## src/rtl/uart_rx_fsm.sv

```systemverilog
// UART receiver: oversampled start detection with glitch rejection, 3-sample majority vote,
// LSB-first deserialisation, parity/stop checking and one-cycle result strobes.
module uart_rx_fsm #(
    parameter int DATA_WIDTH     = 8,
    parameter int PRESCALE_WIDTH = 6
) (
    input  logic                      clk,
    input  logic                      reset,
    input  logic                      RX_IN,
    input  logic [PRESCALE_WIDTH-1:0] Prescale,
    input  logic                      PAR_EN,
    input  logic                      PAR_TYP,
    output logic [DATA_WIDTH-1:0]     P_DATA,
    output logic                      data_valid,
    output logic                      par_err,
    output logic                      stp_err
);

    localparam int BCW = (DATA_WIDTH > 1) ? $clog2(DATA_WIDTH) : 1;
    localparam logic [BCW-1:0]            BIT_LAST = BCW'(DATA_WIDTH - 1);
    localparam logic [BCW-1:0]            BIT_ONE  = BCW'(1);
    localparam logic [PRESCALE_WIDTH-1:0] ONE      = PRESCALE_WIDTH'(1);
    localparam logic [PRESCALE_WIDTH-1:0] TWO      = PRESCALE_WIDTH'(2);

    typedef enum logic [2:0] {
        IDLE,
        START,
        DATA,
        PARITY,
        STOP
    } state_t;

    state_t state, next_state;

    logic [PRESCALE_WIDTH-1:0] edge_cnt;
    logic [PRESCALE_WIDTH-1:0] p_reg;
    logic                      par_en_r;
    logic                      par_typ_r;
    logic [BCW-1:0]            bit_cnt;
    logic [DATA_WIDTH-1:0]     shift_reg;
    logic                      s0, s1;
    logic                      par_flag, stp_flag;

    logic [PRESCALE_WIDTH-1:0] half, last;
    logic at_s0, at_s1, at_vote, at_last, bit_last, vote, exp_par, glitch;

    always_comb begin
        half     = p_reg >> 1;
        last     = p_reg - ONE;
        at_s0    = (edge_cnt == half - TWO);
        at_s1    = (edge_cnt == half - ONE);
        at_vote  = (edge_cnt == half);
        at_last  = (edge_cnt == last);
        bit_last = (bit_cnt == BIT_LAST);
        // third sample is the live line value at edge P/2
        vote     = (s0 & s1) | (s0 & RX_IN) | (s1 & RX_IN);
        exp_par  = (^shift_reg) ^ par_typ_r;
        glitch   = (state == START) && at_vote && vote;
    end

    always_ff @(posedge clk) begin
        if (reset) state <= IDLE;
        else       state <= next_state;
    end

    always_comb begin
        next_state = state;
        case (state)
            IDLE:    if (!RX_IN) next_state = START;
            START: begin
                if (glitch)       next_state = IDLE;
                else if (at_last) next_state = DATA;
            end
            DATA:    if (at_last && bit_last) next_state = par_en_r ? PARITY : STOP;
            PARITY:  if (at_last) next_state = STOP;
            STOP:    if (at_last) next_state = IDLE;
            default: next_state = IDLE;
        endcase
    end

    always_ff @(posedge clk) begin
        if (reset) begin
            edge_cnt   <= '0;
            p_reg      <= '0;
            par_en_r   <= 1'b0;
            par_typ_r  <= 1'b0;
            bit_cnt    <= '0;
            shift_reg  <= '0;
            s0         <= 1'b0;
            s1         <= 1'b0;
            par_flag   <= 1'b0;
            stp_flag   <= 1'b0;
            P_DATA     <= '0;
            data_valid <= 1'b0;
            par_err    <= 1'b0;
            stp_err    <= 1'b0;
        end else begin
            data_valid <= 1'b0;
            par_err    <= 1'b0;
            stp_err    <= 1'b0;

            if (state == IDLE) begin
                if (!RX_IN) begin
                    // the detection cycle is edge 0 of the start bit
                    edge_cnt  <= ONE;
                    p_reg     <= Prescale;
                    par_en_r  <= PAR_EN;
                    par_typ_r <= PAR_TYP;
                    bit_cnt   <= '0;
                    par_flag  <= 1'b0;
                    stp_flag  <= 1'b0;
                end else begin
                    edge_cnt <= '0;
                end
            end else begin
                edge_cnt <= (at_last || glitch) ? '0 : edge_cnt + ONE;
                if (at_s0) s0 <= RX_IN;
                if (at_s1) s1 <= RX_IN;
            end

            case (state)
                DATA: begin
                    if (at_vote) shift_reg <= {vote, shift_reg[DATA_WIDTH-1:1]};
                    if (at_last) bit_cnt <= bit_last ? '0 : bit_cnt + BIT_ONE;
                end
                PARITY: begin
                    if (at_vote) par_flag <= (vote != exp_par);
                end
                STOP: begin
                    if (at_vote) stp_flag <= ~vote;
                    if (at_last) begin
                        if (!par_flag && !stp_flag) begin
                            P_DATA     <= shift_reg;
                            data_valid <= 1'b1;
                        end else begin
                            par_err <= par_flag;
                            stp_err <= stp_flag;
                        end
                    end
                end
                default: ;
            endcase
        end
    end

endmodule

```

## config.mk

```make
export PLATFORM = ihp-sg13g2
export DESIGN_NAME = uart_rx_fsm
export DESIGN_NICKNAME = d
export VERILOG_FILES = /design/src/rtl/uart_rx_fsm.sv
export SDC_FILE = /design/constraint.sdc
export NUM_CORES = 1
export LEC_CHECK = 0
export ABC_AREA = 1
export BUFFER_PORTS_ARGS = -buffer_cell sg13g2_buf_2
export CORE_MARGIN = 24
export CORE_UTILIZATION = 54
export CTS_BUF_LIST = sg13g2_buf_4 sg13g2_buf_8
export CTS_CLUSTER_DIAMETER = 40
export DETAILED_ROUTE_END_ITERATION = 10
export PLACE_DENSITY = 0.75
export REMOVE_ABC_BUFFERS = 1
export SYNTH_ARGS = -nofsm -noshare
export SYNTH_HDL_FRONTEND = slang
export SYNTH_SLANG_ARGS = --single-unit
```

## constraint.sdc

```tcl
create_clock -name clk -period 2.7 [get_ports clk]
set_input_delay 0.27 -clock clk [delete_from_list [all_inputs] [get_ports clk]]
set_output_delay 0.27 -clock clk [all_outputs]
set_load 0.005 [all_outputs]
```

==> out/summary.md, run 1 <==
In this run the static leakage power is 194 nW. Power spread over the standard cell area amounts to 343 mW/mm2. The clock tree synthesis step divided the H-tree into 3 levels. After clock tree synthesis, the clock-pin slew on the worst setup and hold paths is 0.04 ns. The period utilization was 62.9%; the maximum number of pins on one net before global-route repair was 9. The number of buffers and inverters on the critical path is 2.

STA puts the critical path data arrival time at 1.80 ns. The detail route stage leaves a number of antenna-violating nets equal to 0. Detailed routing placed a total of 122 um of wire on Metal4. The count of cells in the finished layout, fillers not included, comes to 381. Of all nets on the critical path, the largest fanout is 8. Global routing finished with a remaining overflow of 0.

Measured along the y axis, the die boundary spans 138 um. The number of pins with negative max-slew slack in the final report was 0; the estimated wirelength of the detail-placed design was 5390 um. The flow ran to the end, and the final reports show no timing, DRC or antenna violations. The cell area that synthesis handed to floorplanning was 0.00442 mm2.

The number of warning messages in the yosys log is 1. The logs give 0 for the number of max-fanout violations in the final report and 22 for the number of ports placed on the die boundary. During tapcell insertion the tool placed 0 well taps. The tool flagged a number of max-cap violations equal to 0.

0 antenna diodes ended up in the layout. In the final layout, the share of cells above drive strength 1 is 11.0%. The number of buffers added by the clock tree synthesis step came out at 9. After clock tree synthesis, the flow added hold-fix buffers numbering 0. The run gives 367 as the number of placed instances with taps included.

The uppermost signal routing layer after detailed routing is Metal5. The top achievable clock speed is 589 MHz, and the final count of hold timing violations is 0. Between clock sinks in the finished design, the worst skew comes to 0.00318 ns. The clock passes through at most 2 buffers. The synthesis-stage register bit count was 43; the wire length of the first global-routing pass was 11500 um. The post-synthesis area per instance came out at 14.6 um2. The root buffer selected by CTS was sg13g2_buf_4. The count of TritonRoute iterations in the first routing pass was 4; the routed wire length per instance was 17.6 um. For this configuration, the core starts out at a cell density of 56.4%. The total of buffers placed on input and output ports is 21, and the count of distinct cell types in the synthesized netlist is 28.

STA classifies the critical path startpoint as a flip-flop. The site row count was 23. The run gives 0 as the initial antenna violation count. Walking the worst path, the cells encountered are nor2_2 > nand3_1 > xnor2_1 > a21oi_2 > and2_1 > nand3_1 > buf_1 > buf_1 > nand2b_1 > nand2_1 > nor2_1. For the total global routing track utilization, the log shows 5.16%. On the critical path the largest part of the delay comes from simple AND/OR/NAND/NOR gates.

The die covers 0.0192 mm2. The clock sink total was 43; the peak supply drop was 0.00519 V. The congestion estimate from routability-driven global placement came to 0.474. The class of the most critical setup path is reg -> reg. The detailed router put a total of 3540 um of wire on Metal2. The summed negative setup slack over all endpoints was 0 ns; the DRC violation total after the first TritonRoute iteration was 83. The number of setup buffers added after CTS is 0. Setup repair after global routing left no endpoint under its margin.

The slowest stage of the critical path is the sg13g2_dfrbpq_1 cell. For the core box area, the log shows 0.00785 mm2. The worst setup path is captured at a flip-flop. The die is 138 um wide.

For this run, design rule violations remaining after detail routing come to 0. Relative to the synthesized area, the layout overhead comes to 13.4%. For the worst setup path, the data required time is 2.80 ns. The share of the core filled with cells in the final layout came out at 63.9%. The number of gates resized after cts was 0; the via count of the first global-routing pass was 2079. After the last flow step, the layout net total stands at 389.

The run gives 0.22 ns as the later-pin clock latency in the skew report. The slew at the pin closest to its max-slew limit came out at 0.309 ns. Setup violations remaining at the end of the flow were counted as 0. The longest individual stage delay on the worst path is 0.24 ns, and the post-layout minimum cycle time is 1.70 ns. In the routed layout, each cell is associated on average with a via count of 5.23. Sequential element share of the synthesized area: 47.6%. The number of vias after detailed routing came out at 1993. Counting every instance in the synthesized netlist gives 303.

TritonCTS built the clock tree. For the post-detailed-routing wire length, the log shows 6700 um. The logs give 87.7% for the worst relative slew slack and 1.72 mW for the overall power after layout. The path class of the tightest hold or removal check is in -> reg. For the Metal3 routed wirelength, the log shows 3010 um.
==> metal layers <==
metal	GRT usage, %	vias up
Metal1	-	1113
Metal2	12.7	859
Metal3	8.40	19
Metal4	0	2
Metal5	0	-
==> cells in the final DEF, fill, tap and decap left out, drive strengths merged, types with 7 or more instances in the layout <==
master | Yosys | routed
nand2 | 51 | 51
inv | 33 | 38
xnor2 | 17 | 17
o21ai | 24 | 24
nor3 | 8 | 8
buf | 9 | 40
dfrbpq | 43 | 43
nand2b | 12 | 12
nor2b | 7 | 7
nor2 | 39 | 39
a21oi | 30 | 30
nand3 | 16 | 16
tiehi | 1 | 43
==> worst paths after layout <==
path	from	endpoint	slack [ns]	cells after the start
worst max-delay path	p_reg[2]$_SDFFE_PP0P_	P_DATA[3]$_SDFFE_PP0P_	1.00	11
worst min-delay path	reset	bit_cnt[2]$_SDFF_PP0_	0.24	2
worst max register to register	p_reg[2]$_SDFFE_PP0P_	P_DATA[3]$_SDFFE_PP0P_	1.00	11
worst min register to register	s1$_SDFFE_PP0P_	s1$_SDFFE_PP0P_	0.29	2
==> synth_stat cells <==
cell type        number  area, um2
sg13g2_nand2_1       48        348
sg13g2_dfrbpq_1      43       2110
sg13g2_inv_1         33        180
sg13g2_nor2_1        33        240
sg13g2_a21oi_1       29        263
sg13g2_o21ai_1       24        218
sg13g2_xnor2_1       17        247
sg13g2_nand3_1       16        145
sg13g2_nand2b_1      10       90.7
sg13g2_nor3_1         8       72.6
sg13g2_nor2b_1        7       63.5
sg13g2_nor2_2         6       65.3
sg13g2_buf_1          5       36.3
sg13g2_xor2_1         4       58.1
sg13g2_nand2_2        3       32.7
sg13g2_and2_1         2       18.1
sg13g2_buf_4          2       29.0
sg13g2_nand2b_2       2       29.0
sg13g2_nand4_1        2       21.8
sg13g2_a21o_1         1       12.7
sg13g2_a21oi_2        1       14.5
sg13g2_a22oi_1        1       10.8
sg13g2_and3_1         1       12.7
sg13g2_buf_16         1       45.4
sg13g2_buf_8          1       23.6
sg13g2_mux2_1         1       18.1
sg13g2_nand3b_1       1       12.7
sg13g2_tiehi          1       7.26
==> cell type report <==
type | instances | area [um2]
Multi-Input combinational cell | 217 | 1990
Timing Repair Buffer | 31 | 263
Clock inverter | 5 | 27.2
Fill cell | 431 | 2830
Sequential cell | 43 | 2110
Inverter | 33 | 180
Clock buffer | 9 | 131
Tie cell | 43 | 312
==> metrics by stage <==
stage / cell area [um2] / hold WS (ns) / setup slack (ns)
finish: 5010 / 0.237 / 1.00
detailed placement: 4860 / 0.282 / 1.02
CTS: 5010 / 0.220 / 1.00
floorplan: 4590 / 0.267 / 1.17
global route: 5010 / 0.222 / 0.763
global placement: 4860 / 0.278 / 1.12
==> kinds of logic after synthesis <==
| kind of cell | share of synthesized area [%] |
|---|---|
| buffers and inverters | 7.10 |
| muxes | 0.410 |
| other | 0.164 |
| AOI/OAI and AO/OA | 11.7 |
| xor gates and xnor gates | 6.89 |
| and+or+nand+nor | 26.1 |
| DFF | 47.6 |
==> report_power, final <==
part / internal (mW) / switching (mW) / total (mW)
sequential: 0.960 / 0.0482 / 1.01
combinational: 0.173 / 0.272 / 0.445
clock: 0.128 / 0.137 / 0.265
total: 1.26 / 0.457 / 1.72
(Power assumes the default switching activity.)
==> inputs of run 2 (changes only) <==
--- a/config.mk
+++ b/config.mk
@@ -12,7 +12,7 @@
 export CTS_BUF_LIST = sg13g2_buf_4 sg13g2_buf_8
 export CTS_CLUSTER_DIAMETER = 40
 export DETAILED_ROUTE_END_ITERATION = 10
-export PLACE_DENSITY = 0.75
+export PLACE_DENSITY = 0.78
 export REMOVE_ABC_BUFFERS = 1
 export SYNTH_ARGS = -nofsm -noshare
 export SYNTH_HDL_FRONTEND = slang
==> constraint.sdc (replaced) <==
create_clock -name clk -period 1.5 [get_ports clk]
set_input_delay 0.15 -clock clk [delete_from_list [all_inputs] [get_ports clk]]
set_output_delay 0.15 -clock clk [all_outputs]
set_load 0.005 [all_outputs]
==> run 2 against run 1 <==
  * Sequential cell count stayed put
  * Critical path depth is 1 lower
  * Via count is 5.8% higher
  * Final area is 2.8% higher
  * Wire length is 5.9% higher
  * Hold slack worse by 0.14 ns
  * Die area stayed put
  * Final cell count is 3.4% higher
  * Core utilization is 1.8 points higher
  * Total power is 85% higher
  * Largest power group unchanged
==> out/summary.md, run 2 (synthesized netlist as in run 1, its figures left out) <==
The leakage power summed over all cells is 189 nW, and the via-per-instance ratio is 5.35. The initial antenna violation count was 0; the post-layout minimum cycle time was 1.41 ns. The congestion estimate from routability-driven global placement came to 0.474. Port buffering added 21 buffers. The signal on the critical path passes through nor2_2 > nand3_1 > buf_4 > xnor2_1 > a21oi_2 > and2_1 > buf_1 > nand2_1 > a21oi_1 > nor2b_1. Across the whole layout, storage elements account for 0.00212 mm2. The tools report the worst relative slew slack as 91.6%. The finished layout holds 394 standard cells, fillers aside.

For the pin with the worst max-slew slack, the measured transition is 0.211 ns. Nature of the critical path endpoint: a flip-flop. After detailed placement, the total cell area comes to 0.00489 mm2. The tools report the clock sink total as 43. The most critical setup path has its startpoint at p_reg[3]$_SDFFE_PP0P_.

Clock tree synthesis selected as its root buffer the cell sg13g2_buf_4. Setup total negative slack on the finished layout was measured at 0 ns. The post-route netlist has 14.2% of its cells at a drive strength greater than 1. The width of the die came out at 138 um. The run gives 0 as the number of pins with negative max-slew slack in the final report. Setup violations remaining at the end of the flow were counted as 0. The initialized floorplan defines 23 standard-cell rows.

The via count of the first global-routing pass was 2138; the clock-pin slew reported for the worst setup and hold paths after clock tree synthesis was 0.04 ns. The origin of the worst min-delay path is reset. The tools report the number of vias after detailed routing as 2109. TritonCTS built the clock tree.

For this run, the detailed router's first-pass iteration total came to 4. VDD sags by at most 0.0126 V. The data arrival time of the critical path was 1.53 ns; the max-cap violation count was 0.

The later-pin clock latency in the skew report was 0.23 ns; the depth of the CTS H-tree was 3. 22 I/O pins were placed. For the final database, setup skew stands at 0.00441 ns. Once detail routing completed, the nets flagged for antenna violations numbered 0.

The number of tap cells inserted was 0; the number of diodes was 0. The maximum net fanout on the critical path was 5. The logs give 7090 um for the post-detailed-routing wire length and 411 for the filler cell count. The startpoint type of the worst setup path is a flip-flop. Static timing analysis puts the maximum clock frequency at 707 MHz. The tools report the maximum number of pins on one net before global-route repair as 9.

The area overhead of the layout relative to synthesis is 16.6%, and the period utilization is 94.3%. On the worst path, the slowest cell contributes a delay of 0.21 ns. Dividing total power by cell area gives a power density of 618 mW/mm2.

After detailed routing, the average wire length per cell comes to 18.0 um. For the worst flop-to-flop path, the logic depth is 10. Leaving out fill and tap cells, the most frequent cell in the layout is sg13g2_nand2_1. The DRC violation total after the first TritonRoute iteration is 148. The final count of hold timing violations is 0, and the number of buffers added by the clock tree synthesis step is 9. Along the worst hold path, the cell count comes to 2.

The tools report the core box area as 0.00785 mm2. In the layout the commonest cells are 46 x sg13g2_nand2_1, 43 x sg13g2_tiehi, 38 x sg13g2_dfrbpq_1, 38 x sg13g2_inv_1, 32 x sg13g2_nor2_1. The wire length of the first global-routing pass is 11900 um.

The logs give 2 for the maximum buffer depth of the clock tree and 0 for the total congestion overflow. The reg-to-reg critical path startpoint was p_reg[3]$_SDFFE_PP0P_. The tools report the share of the core filled with cells in the final layout as 65.7%.

The path type of the worst min-delay path was in -> reg. The slowest stage of the critical path is the sg13g2_dfrbpq_2 cell. The floorplan step defined a die boundary enclosing 0.0192 mm2.

For the overall power after layout, the log shows 3.18 mW. The run gives 371 as the number of placed instances with taps included. Total global routing track utilization: 5.35%. Summing all multi-input logic gate instances after layout gives 0.00201 mm2. In the routed design, unresolved DRC markers number 0.

Number of max-fanout violations in the final report: 0. With fillers left out, the area of the finished cells amounts to 0.00515 mm2. Net count reported at finish: 402.

By startpoint and endpoint, the worst setup path is classified as reg -> reg. The flow ran to the end, and the final reports show no timing, DRC or antenna violations. For the worst endpoint required time, the log shows 1.61 ns. The initial utilization of the core area, before any placement, comes to 56.4%. Once detailed placement completed, the half-perimeter wirelength came to 5430 um.

The chip height is 138 um.
## run 2: report_power, final
part / total, mW / internal [mW] / switching, mW
sequential: 1.82 / 1.74 / 0.0879
clock: 0.481 / 0.230 / 0.251
combinational: 0.880 / 0.354 / 0.526
## run 2: layout make-up
class                      count  area share [%]
tie                           43            6.05
multi-input combinational    217            39.0
timing repair buffer          44            7.32
sequential                    43            41.0
clock buffer                   9            2.53
inverter                      33            3.48
clock inverter                 5           0.528
## run 2: worst max-delay path: cells and delay by family (launching register included)
kind	cells	cell delay, ns
AO/OA/AOI/OAI	2	0.17
AND/OR/NAND/NOR	5	0.57
flip-flops	1	0.21
XOR/XNOR	1	0.10
buffers and inverters	2	0.24
## run 2: worst paths after layout
path | to | slack (ns)
worst max-delay path | bit_cnt[0]$_SDFF_PP0_ | 0.09
worst min-delay path | bit_cnt[2]$_SDFF_PP0_ | 0.1
worst max register to register | bit_cnt[0]$_SDFF_PP0_ | 0.09
worst min register to register | par_err$_SDFF_PP0_ | 0.29
## run 2: routing by layer
| metal | wire length, um | vias up | GRT usage, % |
|---|---|---|---|
| Metal5 | 0 | - | 0 |
| Metal4 | 250 | 0 | 0 |
| Metal3 | 2940 | 54 | 8.07 |
| Metal2 | 3900 | 912 | 14.0 |
| Metal1 | - | 1143 | - |
## run 2: stage by stage
| step | hold slack, ns | setup WS [ns] |
|---|---|---|
| 6_report | 0.0959 | 0.0853 |
| 2_1_floorplan | 0.203 | -0.0268 |
| 5_1_grt | 0.0761 | -0.0521 |
| 3_3_place_gp | 0.281 | 0.140 |
| 3_5_place_dp | 0.283 | 0.0337 |
| 4_1_cts | 0.0816 | 0.00986 |
## run 2: what timing repair did
item,in CTS,in global routing
setup endpoints to repair,0,20
hold endpoints to repair,0,0
hold buffers,0,0
gates resized for setup,0,13
setup buffers,0,9
==> inputs of run 3 (changes only) <==
--- a/config.mk
+++ b/config.mk
@@ -8,11 +8,11 @@
 export ABC_AREA = 1
 export BUFFER_PORTS_ARGS = -buffer_cell sg13g2_buf_2
 export CORE_MARGIN = 24
-export CORE_UTILIZATION = 54
+export CORE_UTILIZATION = 45
 export CTS_BUF_LIST = sg13g2_buf_4 sg13g2_buf_8
 export CTS_CLUSTER_DIAMETER = 40
 export DETAILED_ROUTE_END_ITERATION = 10
-export PLACE_DENSITY = 0.78
+export PLACE_DENSITY = 0.67
 export REMOVE_ABC_BUFFERS = 1
 export SYNTH_ARGS = -nofsm -noshare
 export SYNTH_HDL_FRONTEND = slang
==> run 3 against run 2 <==
  * Non-clock buffer count shrank 2
  * Critical endpoint is now P_DATA[7]$_SDFFE_PP0P_
  * Clock power rose by 3%
  * Via count decreased by 4.3%
  * Core utilization fell by 10 points
  * Global-route usage decreased by 0.69 points
  * Wire length fell by 0.87%
  * Sequential share of layout area fell by 0.099 points
  * Hold slack better by 0.0050 ns
==> out/summary.md, run 3 (synthesized netlist as in run 1, its figures left out) <==
The run finished with clean final reports. The site row count is 25. The cell family contributing the most delay on the critical path is simple AND/OR/NAND/NOR gates.

Detailed placement finished with a half-perimeter wire length of 5440 um. The logs give 55.2% for the share of the core filled with cells in the final layout and 167 um for the routed length on Metal4. The clock passes through at most 2 buffers. For the final routed database, the setup TNS stands at 0 ns. Counting instances, the worst hold path has a depth of 2.

At the pin with the least slew margin, the transition time is 0.202 ns. The run gives 0.114 ns as the least setup slack across all paths after layout. The critical register-to-register path endpoint was P_DATA[7]$_SDFFE_PP0P_. The period utilization was 92.4%. In the layout the commonest cells are 46 x sg13g2_nand2_1, 43 x sg13g2_tiehi, 40 x sg13g2_dfrbpq_1. The logs give 0.101 ns for the final hold slack and 3190 um for the Metal3 routed wirelength. In this run the worst setup path begins at p_reg[1]$_SDFFE_PP0P_. The overall power after layout was 3.18 mW.

The floorplan step defined a core boundary enclosing 0.00934 mm2. Setup violations remaining at the end of the flow were counted as 0. The number of antenna diodes in the final layout is 0. Data arrival time of the critical path: 1.50 ns.

The total global routing track utilization is 4.66%. The via count of the first global-routing pass is 1993. The total power density per cell area was 616 mW/mm2; the worst setup slack after placement was 0.0550 ns. In this run the remaining antenna-violating nets after routing total 0.

The worst pin sits at a relative slew slack of 91.9%. From synthesis to final layout, the design area changed by 16.7%. The worst-path cell with the longest stage delay was sg13g2_dfrbpq_2. The proportion of power drawn by flip-flops and latches came out at 57.2%. Of the total power, the share spent switching nets is 27.4%. The maximum net fanout on the critical path was 7; the total congestion overflow was 0.

The buffers plus inverters on the worst setup path works out to 1. In this run the critical register-to-register path is launched from p_reg[1]$_SDFFE_PP0P_. The path type of the worst min-delay path was in -> reg.

For this block, the via count after detailed routing is 2018. The number of buffers added by the clock tree synthesis step is 9. The logs give 0.477 for the routability congestion estimate and 400 for the net count reported at finish.

The floorplan step set the die width to 147 um. The share of total power dissipated in the clock network is 15.6%. In this run, post-CTS hold repair placed 0 buffers. Number of DRC violations after detailed routing: 0. The max-cap violation count was 0; the number of tap cells inserted was 0. TritonCTS built the clock tree.

For the effective utilization at floorplan, the log shows 47.3%. Cell internal power was estimated by the tool at 2.31 mW. The via-per-instance ratio was 5.15.

Cells with a size suffix above 1 make up 14.3% of the layout. Clock-pin slew was measured on the worst setup and hold paths at 0.05 ns. The class of the most critical setup path was reg -> reg. The chip height was 147 um. Per report_power, the combinational group accounts for 27.1% of the total. The logs give 0 for the number of max-fanout violations in the final report and 0.0216 mm2 for the die outline area. In this run the most critical hold path is launched from reset. STA puts the critical path data required time at 1.61 ns. For the worst flop-to-flop path, the logic depth is 12. The tools report the final count of hold timing violations as 0.

In this run the count of I/O pins placed on the die edge is 22. The detailed router finished its first iteration with 107 violations. The number of pins with negative max-slew slack in the final report is 0, and the top achievable clock speed is 722 MHz. The first global-routing pass estimated 11500 um of wire. The post-layout minimum cycle time was 1.39 ns. STA classifies the critical path startpoint as a flip-flop. The detailed router put a total of 3670 um of wire on Metal2. The most common cell after layout, fill and taps aside is sg13g2_nand2_1. For this design the total switching power over the nets is 869 uW.

The filler cell count came out at 548. The post-detailed-routing wire length is 7030 um, and the routed wire length per instance is 17.9 um. The run gives 0.23 ns as the later-pin clock latency in the skew report.

The nature of the critical path endpoint was a flip-flop. The peak supply drop is 0.00825 V. Across the routed clock network, the largest skew measured is 0.00620 ns. For this design, the sink count on the clock tree is 43. Entering global routing, the biggest net connects 9 pins. Setup repair after global routing could not meet its margin everywhere.

The initial antenna violation count was 0; the total of buffers placed on input and output ports was 21. The tools report the root buffer selected by CTS as sg13g2_buf_4. The run gives 3 as the depth of the CTS H-tree. For the count of TritonRoute iterations in the first routing pass, the log shows 4. For this run, the slowest stage of the critical path takes 0.21 ns. The path with the worst hold slack has its endpoint at bit_cnt[2]$_SDFF_PP0_. For the worst setup slack for register-to-register paths, the log shows 0.11 ns.

Traced cell by cell, the critical path runs through nor2_2 > nand2_2 > nand2_1 > nand2_1 > xnor2_1 > nor2_1 > and2_1 > nand3_1 > buf_4 > nand2b_1 > nand2_2 > nor2_2. The analysis attributes to cell leakage a power of 279 nW.
[run 3: cell type report]
| cell class | instances | area (um2) | area share, % |
|---|---|---|---|
| clock buffer | 9 | 131 | 2.53 |
| clock inverter | 5 | 27.2 | 0.528 |
| inverter | 33 | 181 | 3.52 |
| multi-input combinational | 217 | 2020 | 39.1 |
| sequential | 43 | 2110 | 40.9 |
| tie | 43 | 312 | 6.05 |
| timing repair buffer | 42 | 376 | 7.28 |
[run 3: per-layer routing]
metal | track usage [%] | up-vias | part of all wire [%]
Metal4 | 0 | 0 | 2.4
Metal3 | 7.97 | 32 | 45
Metal2 | 11.0 | 849 | 52
Metal5 | 0 | - | 0
Metal1 | - | 1137 | -
[run 3: timing repair]
item                                    4_1_cts  5_1_grt
endpoints found under the setup margin        0       19
setup buffers                                 0        6
gates resized for setup                       0       14
[run 3: worst max path at each step]
stage	endpoint	slack (ns)	cells past startpoint
after global placement	P_DATA[3]$_SDFFE_PP0P_	0.12	10
after detailed placement	P_DATA[3]$_SDFFE_PP0P_	0.05	11
after floorplan	P_DATA[0]$_SDFFE_PP0P_	-0.03	9
final	P_DATA[7]$_SDFFE_PP0P_	0.11	12
after CTS	P_DATA[3]$_SDFFE_PP0P_	0.03	11
after global routing	P_DATA[7]$_SDFFE_PP0P_	-0.02	10
[run 3: power groups by stage]
stage               sequential (mW)  clock (mW)  combinational [mW]
floorplan                      1.81           0               0.633
global placement               1.83           0               0.802
detailed placement             1.83           0               0.816
CTS                            1.81       0.514               0.820
global route                   1.83       0.561               0.977
finish                         1.82       0.496               0.862
[run 3: stage by stage]
step                      instance area (um2)  std cells
after global routing                     5160        392
after detailed placement                 4910        372
after CTS                                5070        386
after floorplan                          4590        336
after global placement                   4910        372
final                                    5160        392
[run 3: worst register-to-register path, stage delays in order (launching register included)]
cell             delay (ns)
sg13g2_dfrbpq_2        0.21
sg13g2_nor2_2          0.09
sg13g2_nand2_2         0.07
sg13g2_nand2_1         0.05
sg13g2_nand2_1         0.07
sg13g2_xnor2_1         0.10
sg13g2_nor2_1          0.11
sg13g2_and2_1          0.12
sg13g2_nand3_1         0.15
sg13g2_buf_4           0.14
sg13g2_nand2b_1        0.06
sg13g2_nand2_2         0.05
sg13g2_nor2_2          0.05
